<file path="src/rtl/fetch_unit.sv">
// Instruction fetch: one outstanding word read per cycle into a small {pc, insn} queue.
// Read data lands one cycle after issue; issue stalls on mem_busy or when queue + in-flight is full.
module fetch_unit #(
    parameter logic [31:0] START_ADDRESS = 32'h80020000,
    parameter int          ADDRESS_SIZE  = 32,
    parameter int          DATA_SIZE     = 32,
    parameter int          FIFO_DEPTH    = 4
) (
    input  logic                    clk,
    input  logic                    rst,
    input  logic                    redirect_en,
    input  logic [0:ADDRESS_SIZE-1] redirect_pc,
    input  logic                    insn_ready,
    output logic                    insn_valid,
    output logic [0:DATA_SIZE-1]    insn,
    output logic [0:ADDRESS_SIZE-1] insn_pc,
    output logic [0:ADDRESS_SIZE-1] mem_addr,
    output logic                    mem_en,
    output logic                    mem_wren,
    output logic [0:1]              mem_acc_size,
    input  logic [0:DATA_SIZE-1]    mem_d_out,
    input  logic                    mem_busy
);

    localparam int PTR_W = (FIFO_DEPTH > 1) ? $clog2(FIFO_DEPTH) : 1;
    localparam int CNT_W = PTR_W + 1;
    localparam logic [0:ADDRESS_SIZE-1] START_PC = ADDRESS_SIZE'(START_ADDRESS);

    logic [0:ADDRESS_SIZE-1] pc_q, pc_d;
    logic [0:ADDRESS_SIZE-1] mem_addr_q, mem_addr_d;
    logic                    mem_en_q, mem_en_d;
    logic [PTR_W-1:0]        rd_ptr_q, rd_ptr_d;
    logic [PTR_W-1:0]        wr_ptr_q, wr_ptr_d;
    logic [CNT_W-1:0]        count_q, count_d;

    logic [0:ADDRESS_SIZE-1] fifo_pc_q   [FIFO_DEPTH];
    logic [0:DATA_SIZE-1]    fifo_insn_q [FIFO_DEPTH];

    logic             push;
    logic             pop;
    logic             can_issue;
    logic [CNT_W-1:0] occupancy;

    assign insn_valid   = (count_q != '0);
    assign insn         = insn_valid ? fifo_insn_q[rd_ptr_q] : '0;
    assign insn_pc      = insn_valid ? fifo_pc_q[rd_ptr_q]   : '0;
    assign mem_addr     = mem_addr_q;
    assign mem_en       = mem_en_q;
    assign mem_wren     = 1'b0;
    assign mem_acc_size = 2'b00;

    // The in-flight word already owns a slot, so it is counted against capacity.
    assign occupancy = count_q + CNT_W'(mem_en_q);
    assign push      = mem_en_q && !redirect_en;
    assign pop       = insn_valid && insn_ready && !redirect_en;
    assign can_issue = !redirect_en && !mem_busy && (occupancy < CNT_W'(FIFO_DEPTH));

    always_comb begin
        pc_d       = pc_q;
        mem_addr_d = mem_addr_q;
        mem_en_d   = 1'b0;
        rd_ptr_d   = rd_ptr_q + PTR_W'(pop);
        wr_ptr_d   = wr_ptr_q + PTR_W'(push);
        count_d    = count_q + CNT_W'(push) - CNT_W'(pop);
        if (redirect_en) begin
            pc_d     = redirect_pc & ~ADDRESS_SIZE'(3);
            rd_ptr_d = '0;
            wr_ptr_d = '0;
            count_d  = '0;
        end else if (can_issue) begin
            mem_en_d   = 1'b1;
            mem_addr_d = pc_q;
            pc_d       = pc_q + ADDRESS_SIZE'(4);
        end
    end

    always_ff @(posedge clk) begin
        if (rst) begin
            pc_q       <= START_PC;
            mem_addr_q <= START_PC;
            mem_en_q   <= 1'b0;
            rd_ptr_q   <= '0;
            wr_ptr_q   <= '0;
            count_q    <= '0;
        end else begin
            pc_q       <= pc_d;
            mem_addr_q <= mem_addr_d;
            mem_en_q   <= mem_en_d;
            rd_ptr_q   <= rd_ptr_d;
            wr_ptr_q   <= wr_ptr_d;
            count_q    <= count_d;
        end
    end

    // Storage needs no reset: entries are only visible once counted valid.
    always_ff @(posedge clk) begin
        if (!rst && push) begin
            fifo_pc_q[wr_ptr_q]   <= mem_addr_q;
            fifo_insn_q[wr_ptr_q] <= mem_d_out;
        end
    end

endmodule
</file>
<file path="config.mk">
export PLATFORM = ihp-sg13g2
export DESIGN_NAME = fetch_unit
export DESIGN_NICKNAME = d
export VERILOG_FILES = /design/src/rtl/fetch_unit.sv
export SDC_FILE = /design/constraint.sdc
export NUM_CORES = 1
export LEC_CHECK = 0
export BUFFER_PORTS_ARGS = -buffer_cell sg13g2_buf_2
export CAP_MARGIN = 20
export CELL_PAD_IN_SITES_DETAIL_PLACEMENT = 0
export CELL_PAD_IN_SITES_GLOBAL_PLACEMENT = 2
export CORE_MARGIN = 22
export CORE_UTILIZATION = 39
export CTS_CLUSTER_SIZE = 7
export DETAILED_ROUTE_END_ITERATION = 8
export PLACE_DENSITY = 0.87
export SLEW_MARGIN = 10
export SYNTH_ARGS = -nofsm -noshare
export SYNTH_HDL_FRONTEND = slang
export SYNTH_SLANG_ARGS = --single-unit
</file>
<file path="constraint.sdc">
create_clock -name clk -period 1.2 [get_ports clk]
set_input_delay 0.18 -clock clk [delete_from_list [all_inputs] [get_ports clk]]
set_output_delay 0.18 -clock clk [all_outputs]
set_load 0.01 [all_outputs]
</file>
# == Word-level counts from Yosys, hierarchy flattened ==
# Memories as Yosys holds them, arrays and structs flattened. A register that Yosys moved wholly into a read port is not among the register bits.
# Cells that the tools add are included.
# totals
regBits,72
ramBits,256
in_bits,69
out_inout_bits,101
wordCells,39
n_memories,2
# op_classes
n_addsub,6
order_cmp,1
muxes,9
n_bitwise,1
reduce_logical,13
# mem_list
name,depth,word_bits,read_ports,rd_clocked_by_memory_dff,write_ports,line_no,text
fifo_insn_q,4,32,1,1,1,37,logic [0:DATA_SIZE-1] fifo_insn_q [FIFO_DEPTH];
fifo_pc_q,4,32,1,1,1,36,logic [0:ADDRESS_SIZE-1] fifo_pc_q [FIFO_DEPTH];
# op_table
op,n
two-way mux 32 bit,4
"adder 32 x 3 -> 32 bit, second input constant",1
adder 3 x 1 -> 3 bit,2
logical AND 1 bit,6
adder 2 x 1 -> 2 bit,2
two-way mux 2 bit,2
logical NOT 1 bit,3
"less-than comparator 3 bit, second input constant",1
two-way mux 1 bit,3
nonzero test 3 bit,1
subtractor 3 x 1 -> 3 bit,1
AND reduction 2 bit,1
nonzero test 2 bit,1
OR reduction 2 bit,1
inverter 1 bit,1

# == Logic depth before layout (Yosys ltp) ==
# Gate-level depths: netlist of run 1.
# depth
ltp_word,5
mapped_depth,9
ltp_nobuf,5

# == Least setup slack after synthesis of run 1 ==
# Ideal clock, no wire load.
# synth_path
path_kind,reg2reg
start,register pc_q[28] in the netlist's numbering
end,register pc_q[17] in the netlist's numbering
setup_time_ns,0.127
arrival_ns,1.130
required_ns,1.073
slack_ns,-0.056
stages_incl_launch_ff,9
n_path_buf,3
synth_period_minus_slack_ns,1.256
path_cell_list,dfrbpq_1 > and4_1 > buf_2 > nand4_1 > buf_2 > buf_8 > nor4_1 > mux2_1 > a21oi_1
# synth_via
elab_chain_cells,3
# synth_rtl
element,line_no,text
start: declaration,29,"logic [0:ADDRESS_SIZE-1] pc_q, pc_d;"
start signal: assignment,86,pc_q <= pc_d;
adder 32 x 3 -> 32 bit,73,pc_d = pc_q + ADDRESS_SIZE'(4);
two-way mux 32 bit,70,end else if (can_issue) begin
two-way mux 32 bit,65,if (redirect_en) begin
# Every way passes these cells. The select of a mux whose other input is x is not followed.
# A chain may end at the register's enable or synchronous reset.

==> summary.txt, run 1 <==
Run status
  – Outcome: finished with violations
  – Violated checks: setup timing

Placed design
  – I/O Buffers: 160
  – Dpl cell area: ~0.032 sq mm
  – GPL Wtd Cong: ~0.52
  – Placed cell count: roughly 1.7k
  – HPWL Detailed: between 30,000 and 40,000 microns

Timing
  – Final TNS setup: -10.51 ns
  – Final cycle utilization of the critical path: 116%
  – Slew Limit Fails: 0
  – Final setup margin: -0.195 ns
  – Setup violators final: 110
  – Max-fanout violation count: 0
  – Max Clk Rate: around 0.72 GHz
  – Slew margin rel.: roughly nine tenths
  – RSZ-0062 raised after global routing: yes
  – Tmin final: ~1.4 ns
  – Clock Skews: roughly 0.0057 ns
  – Worst slew pin tran: about 0.26 ns
  – Fin. Hold Viols: 0

Drt
  – Via density: about 5.4
  – Drt pass-1 iters: 4
  – Detail Route Antenna Nets: 0
  – DRC Markers: 0
  – DR vias: about 9.7k
  – Wire per inst: roughly 29 microns
  – Final WL: about 52,000 microns
  – Iter 0 DRT Violations: 277

Synthesis
  – Synthesized cell area: about 0.027 sq mm
  – Compound-cell area share of the yosys netlist: ~3%
  – Average size of a mapped cell: approximately 24 sq um
  – Mapped Cells: 1,118
  – Seq cells post-synth: 316
  – Synth Warn #: 1
  – Main combinational cell family by area after synthesis: multiplexers
  – Sequential share of the synthesized area: about 57%
  – Cell variety after synth: 37
  – Mux cell area share after synthesis: 25.8%
  – Post-synthesis xor/xnor area fraction: approximately 1.1%
  – Simple-Gate Fraction of Synth Area: a little under a tenth

Critical path
  – WP data arrival: about 1.2 ns
  – Worst Setup End Kind: output pin
  – Crit path max fanout: 7
  – Worst endpoint required time: between 1 and 1.5 ns
  – Setup CP Type: flop to output pin
  – Startpoint Class: flop

Power and ir drop
  – Max VDD drop: roughly 12 mV
  – Psw: 4.04 mW
  – Switching part of the total: 15.3%
  – Comb power frac: a little under 6%
  – Power Dens Cells: ~720 mW/mm^2
  – Clock group share of total power: between 30% and 40%
  – Register share of total power: 57.1%
  – P_int: 22.3 mW
  – Tot Pwr: approximately 26 mW
  – P_leak: ~2300 nW

Global routing
  – Number of global-route vias before repair: about 11k
  – Total GRT Usage: roughly 7.1%
  – First-pass GRT wire length: roughly 80,000 microns
  – Antenna violations before repair: 0
  – Global route total overflow: 0
  – Largest net degree at the start of global routing: 9

Die
  – Core area: 0.0687 sq mm
  – Tapcells: 0
  – Starting Density: 39.4%
  – Die ar.: 0.0947 sq mm
  – Core Rows: 69
  – IO Pins: between 150 and 200
  – Vert. Die Dim: slightly above 300 microns
  – Die W: 308 microns

Clock network
  – Maximum buffer depth of the clock tree: 3
  – Clock Root Buffer: buf_8
  – TritonCTS Buffers: between 50 and 60
  – CTS tree: built
  – Clock tree sinks: roughly 320
  – CTS H-tree depth: 3
  – Clk slew on worst S/H paths: about 0.030 ns
  – Worst skew pair latency: between 0.3 and 0.4 ns

Final layout
  – Nets@finish: 1,849
  – ANT cells: 0
  – Final design area excluding fillers: 0.0366 sq mm
  – Share of cells above drive strength 1: 27.0%
  – Post-route insts no fill: between 1.5k and 2k
  – Syn-to-layout area delta: 34.8%
  – FILL cells: 3,585
  – Fin util: ~53%

Min path
  – Min-delay worst type: input port to flop

Flow run
  – Max-cap violations: 0
power groups by stage:
stage	clock network (mW)	logic, mW	registers [mW]
finish	9.76	1.55	15.0
global route	10.3	1.68	15.1
CTS	9.89	1.39	15.0
detailed placement	0	1.32	15.1
global placement	0	1.31	15.1
floorplan	0	0.950	15.1
through the flow:
stage                     worst slack [ns]  hold slack (ns)
after floorplan                    -0.0180            0.282
after global placement              -0.114            0.299
after detailed placement           -0.0975            0.307
after CTS                           -0.238         0.000463
after global routing                -0.294           0.0106
final                               -0.195           0.0424
registers in the layout, summed over array words and instances, names as in the netlist:
register	flops
count_q	3
fifo_insn_q	128
fifo_pc_q	120
mem_addr	30
mem_en	1
pc_q	30
rd_ptr_q	2
wr_ptr_q	2
cell families (layout without fill, tap and decap cells):
family,count (synthesis),after routing
multiplexers,317,317
flip-flops,316,316
AND/OR/NAND/NOR,265,265
buffers and inverters,112,460
AO/OA/AOI/OAI,86,86
XOR/XNOR,20,20
other,2,323
synth_stat cells:
| master | count | area share, % |
|---|---|---|
| a21o_1 | 2 | 0.094 |
| a21oi_1 | 53 | 1.8 |
| a21oi_2 | 1 | 0.054 |
| a221oi_1 | 2 | 0.11 |
| a22oi_1 | 5 | 0.20 |
| and2_1 | 5 | 0.17 |
| and3_1 | 4 | 0.19 |
| and4_1 | 4 | 0.21 |
| buf_1 | 39 | 1.0 |
| buf_2 | 42 | 1.4 |
| buf_4 | 10 | 0.54 |
| buf_8 | 8 | 0.70 |
| dfrbpq_1 | 316 | 57 |
| inv_1 | 12 | 0.24 |
| inv_4 | 1 | 0.040 |
| mux2_1 | 255 | 17 |
| mux4_1 | 62 | 8.7 |
| nand2_1 | 91 | 2.4 |
| nand2_2 | 1 | 0.040 |
| nand2b_1 | 3 | 0.10 |
| nand3_1 | 16 | 0.54 |
| nand3b_1 | 2 | 0.094 |
| nand4_1 | 11 | 0.44 |
| nor2_1 | 21 | 0.56 |
| nor2b_1 | 70 | 2.3 |
| nor3_1 | 11 | 0.37 |
| nor3_2 | 1 | 0.060 |
| nor4_1 | 5 | 0.20 |
| nor4_2 | 11 | 0.88 |
| o21ai_1 | 23 | 0.77 |
| or2_1 | 3 | 0.10 |
| or3_1 | 3 | 0.14 |
| or4_1 | 3 | 0.16 |
| tiehi | 1 | 0.027 |
| tielo | 1 | 0.027 |
| xnor2_1 | 16 | 0.86 |
| xor2_1 | 4 | 0.21 |
layout by cell type (no fill, tap or decap), types with 28 or more instances in the layout:
cell type,Yosys,final
buf_2,42,187
nor2b_1,70,36
nand2_2,1,31
a21oi_2,1,31
mux2_1,255,254
buf_1,39,93
buf_4,10,28
nand2_1,91,61
tiehi,1,316
buf_8,8,64
buf_16,0,72
mux4_1,62,62
dfrbpq_1,316,308
nor2b_2,0,34
worst max-delay path, cell delays in order, from the launching register on:
cell	delay, ns
dfrbpq_2	0.23
buf_16	0.10
buf_16	0.08
buf_16	0.07
mux4_1	0.23
nor2b_2	0.09
buf_2	0.08
area by class of cell:
class / instances / area, sq um / share of cell area (%)
inverters: 13 / 88.9 / 0.243
clock inverters: 1 / 5.44 / 0.0149
repair buffers: 383 / 5110 / 14.0
tie cells: 323 / 2340 / 6.41
flip-flops and latches: 316 / 15500 / 42.4
multi-input cells: 688 / 11000 / 30.2
clock buffers: 63 / 2470 / 6.76
routing by layer:
metal	track usage, %	wire, microns
Metal2	16.7	27600
Metal4	0	191
Metal5	0	13
Metal3	12.1	23900
repair_timing:
item,CTS,global route
hold buffers,1,1
endpoints found under the setup margin,90,234
hold endpoints to repair,1,1
setup buffers,15,18
gates resized for setup,85,127
pin swaps,33,44
path summary, 6_finish.rpt:
check / to / startpoint / cells past startpoint / slack (ns)
setup reg to reg: pc_q[15] / pc_q[27] / 7 / -0.06
hold / removal: pc_q[29] / redirect_pc[29] / 3 / 0.04
hold reg to reg: mem_addr[24] / pc_q[24] / 2 / 0.30
setup / recovery: insn_pc[23] / rd_ptr_q[0] / 6 / -0.19
Power figures use the tool's default switching activity.
==> run 2, diff against run 1 <==
CELL_PAD_IN_SITES_GLOBAL_PLACEMENT = 1   (was 2)
CORE_MARGIN = 20   (was 22)
CORE_UTILIZATION = 45   (was 39)
==> summary.txt, run 2 (synthesized netlist as in run 1, its figures left out) <==
Run status
  – Outcome: finished with violations
  – Violated checks: setup timing

Die
  – Vert. Die Dim: approximately 290 microns
  – Core area: between 0.05 and 0.06 sq mm
  – IO Pins: 170
  – Core Rows: 64
  – Die ar.: 0.0815 sq mm
  – Die W: between 200 and 300 microns
  – Starting Density: between 40% and 50%
  – Tapcells: 0

Critical path
  – Worst Setup End Kind: output pin
  – Crit path max-delay family: buffers and inverters
  – Startpoint Class: flop
  – Stages on the worst setup path: 6
  – WP data arrival: ~1.2 ns
  – Slowest stage delay, CP: 0.22 ns
  – Critical Path Source: rd_ptr_q[0]
  – CP cell instances: buf_8 -> buf_16 -> buf_16 -> mux4_1 -> nor2b_2 -> buf_2
  – Setup CP Type: flop to output pin
  – R2R Path Start: count_q[0]
  – Slowest-stage cell, CP: mux4_1
  – Critical Path Most Common Cell: buf_16
  – Worst Reg-to-Reg Cells: 7
  – Worst endpoint required time: between 1 and 1.5 ns
  – Crit path max fanout: 6
  – Critical path buffers and inverters: 4

Final layout
  – Largest registers: fifo_insn_q: 128 flops, fifo_pc_q: 120 flops
  – Commonest non-fill, non-tap cell in the layout: tiehi
  – Reg with most FFs: fifo_insn_q
  – Multi-input gate area: 0.0110 sq mm
  – Max reg flops: 128
  – Most frequent cells in the layout: tiehi (316), dfrbpq_1 (307), mux2_1 (254)
  – ANT cells: 0
  – Post-route insts no fill: approximately 1.8k
  – FILL cells: between 2k and 3k
  – Syn-to-layout area delta: 33.1%
  – Nets@finish: between 1.5k and 2k
  – Share of cells above drive strength 1: 26.3%
  – Register area: 0.0155 sq mm

Drt
  – Via density: around 5.5
  – DRT Metal2 WL: roughly 28,000 microns
  – Final WL: approximately 51,000 microns
  – Wire per inst: roughly 29 microns
  – DRC Markers: 0
  – WL Metal4: roughly 620 microns
  – Metal3 routed WL: 22,500 microns
  – DR vias: between 9k and 10k
  – Drt pass-1 iters: 4
  – Iter 0 DRT Violations: roughly 390
  – Detail Route Antenna Nets: 0

Timing
  – Slew Limit Fails: 0
  – Tmin final: 1.36 ns
  – Worst slew pin tran: 0.234 ns
  – Worst hold slack: roughly 0.050 ns
  – Final TNS setup: -8.37 ns
  – Max Clk Rate: ~0.74 GHz
  – Clock Skews: 0.00638 ns
  – Final setup margin: -0.159 ns
  – Setup violators final: about 100
  – Fin. Hold Viols: 0
  – Final cycle utilization of the critical path: 113%
  – Max-fanout violation count: 0
  – RSZ-0062 raised after global routing: yes
  – Slew margin rel.: between 90 and 100%

Power and ir drop
  – P_int: roughly 22 mW
  – Comb power frac: under 10%
  – Power Dens Cells: slightly above 700 mW/mm^2
  – Psw: ~4 mW
  – P_leak: between 1500 and 2000 nW
  – Switching part of the total: around 15%
  – Max VDD drop: a little under 10 mV
  – Clock group share of total power: 37.0%
  – Register share of total power: 57.4%

Global routing
  – Antenna violations before repair: 0
  – First-pass GRT wire length: between 70,000 and 80,000 microns
  – Total GRT Usage: around 8.1%
  – Largest net degree at the start of global routing: 9
  – Number of global-route vias before repair: 10.9k
  – Global route total overflow: 0

Clock network
  – CTS H-tree depth: 3
  – Maximum buffer depth of the clock tree: 3
  – Clk slew on worst S/H paths: ~0.03 ns
  – Worst skew pair latency: about 0.32 ns
  – # hold bufs at CTS: 0
  – Clock tree sinks: between 300 and 400
  – CTS tree: built
  – TritonCTS Buffers: 55
  – Clock Root Buffer: buf_8

Placed design
  – Worst slack, placed: -0.133 ns
  – GPL Wtd Cong: 0.515
  – I/O Buffers: 160
  – HPWL Detailed: roughly 39,000 microns
  – Placed cell count: approximately 1.7k

Min path
  – Hold Crit Start: redirect_pc[15]
  – Hold depth: 3
  – Min-delay worst type: input port to flop

Flow run
  – Max-cap violations: 0
run 2: cell types whose count changed in the layout (fill, tap and decap cells not counted), moves of 5 or more:
| cell | change |
|---|---|
| buf_4 | +14 |
| buf_16 | -10 |
| buf_2 | -5 |
| buf_8 | -7 |
| buf_1 | +8 |
run 2: tightest hold or removal path, delay by kind of cell:
| family | cells | cell delay [ns] |
|---|---|---|
| buffers and inverters | 1 | 0.06 |
| AOI/OAI and AO/OA | 1 | 0.05 |
| and+or+nand+nor | 1 | 0.04 |
run 2: layout make-up:
| class | count | area share, % |
|---|---|---|
| multi-input combinational | 688 | 30.5 |
| timing repair buffer | 382 | 13.0 |
| clock buffer | 62 | 6.83 |
| clock inverter | 1 | 0.0151 |
| sequential | 316 | 43.0 |
| tie | 323 | 6.50 |
| inverter | 13 | 0.251 |
run 2: power by group through the flow:
stage                     registers [mW]  clock network, mW  logic (mW)
after CTS                           15.0               9.78        1.36
after global placement              15.1                  0        1.28
after detailed placement            15.1                  0        1.31
after global routing                15.1               10.2        1.61
after floorplan                     15.1                  0       0.950
final                               15.0               9.68        1.48
run 2: routing by layer:
layer   global-route usage [%]  vias up  part of all wire (%)
Metal5                       0        -                0.0039
Metal4                   0.101        2                   1.2
Metal3                    13.1       87                    44
Metal2                    20.1     4353                    55
Metal1                       -     5336                     -
run 2: through the flow:
stage | power [mW] | cell area, sq um | util (%)
2_1_floorplan | 16.0 | 29500 | -
4_1_cts | 26.2 | 35200 | 59.3
3_5_place_dp | 16.5 | 32100 | 54.1
6_report | 26.2 | 36100 | 60.8
3_3_place_gp | 16.4 | 32100 | 54.1
5_1_grt | 26.8 | 36100 | 60.8
run 2: repair_timing:
item                       4_1_cts  5_1_grt
setup endpoints to repair      193      249
setup buffers                   17       21
pin swaps                       19       52
gates resized for setup         70      122
run 2: final timing paths:
| kind | to | slack, ns |
|---|---|---|
| max | insn[16] | -0.16 |
| min reg2reg | fifo_insn_q[3][26] | 0.31 |
| min | pc_q[15] | 0.05 |
| max reg2reg | pc_q[20] | -0.06 |
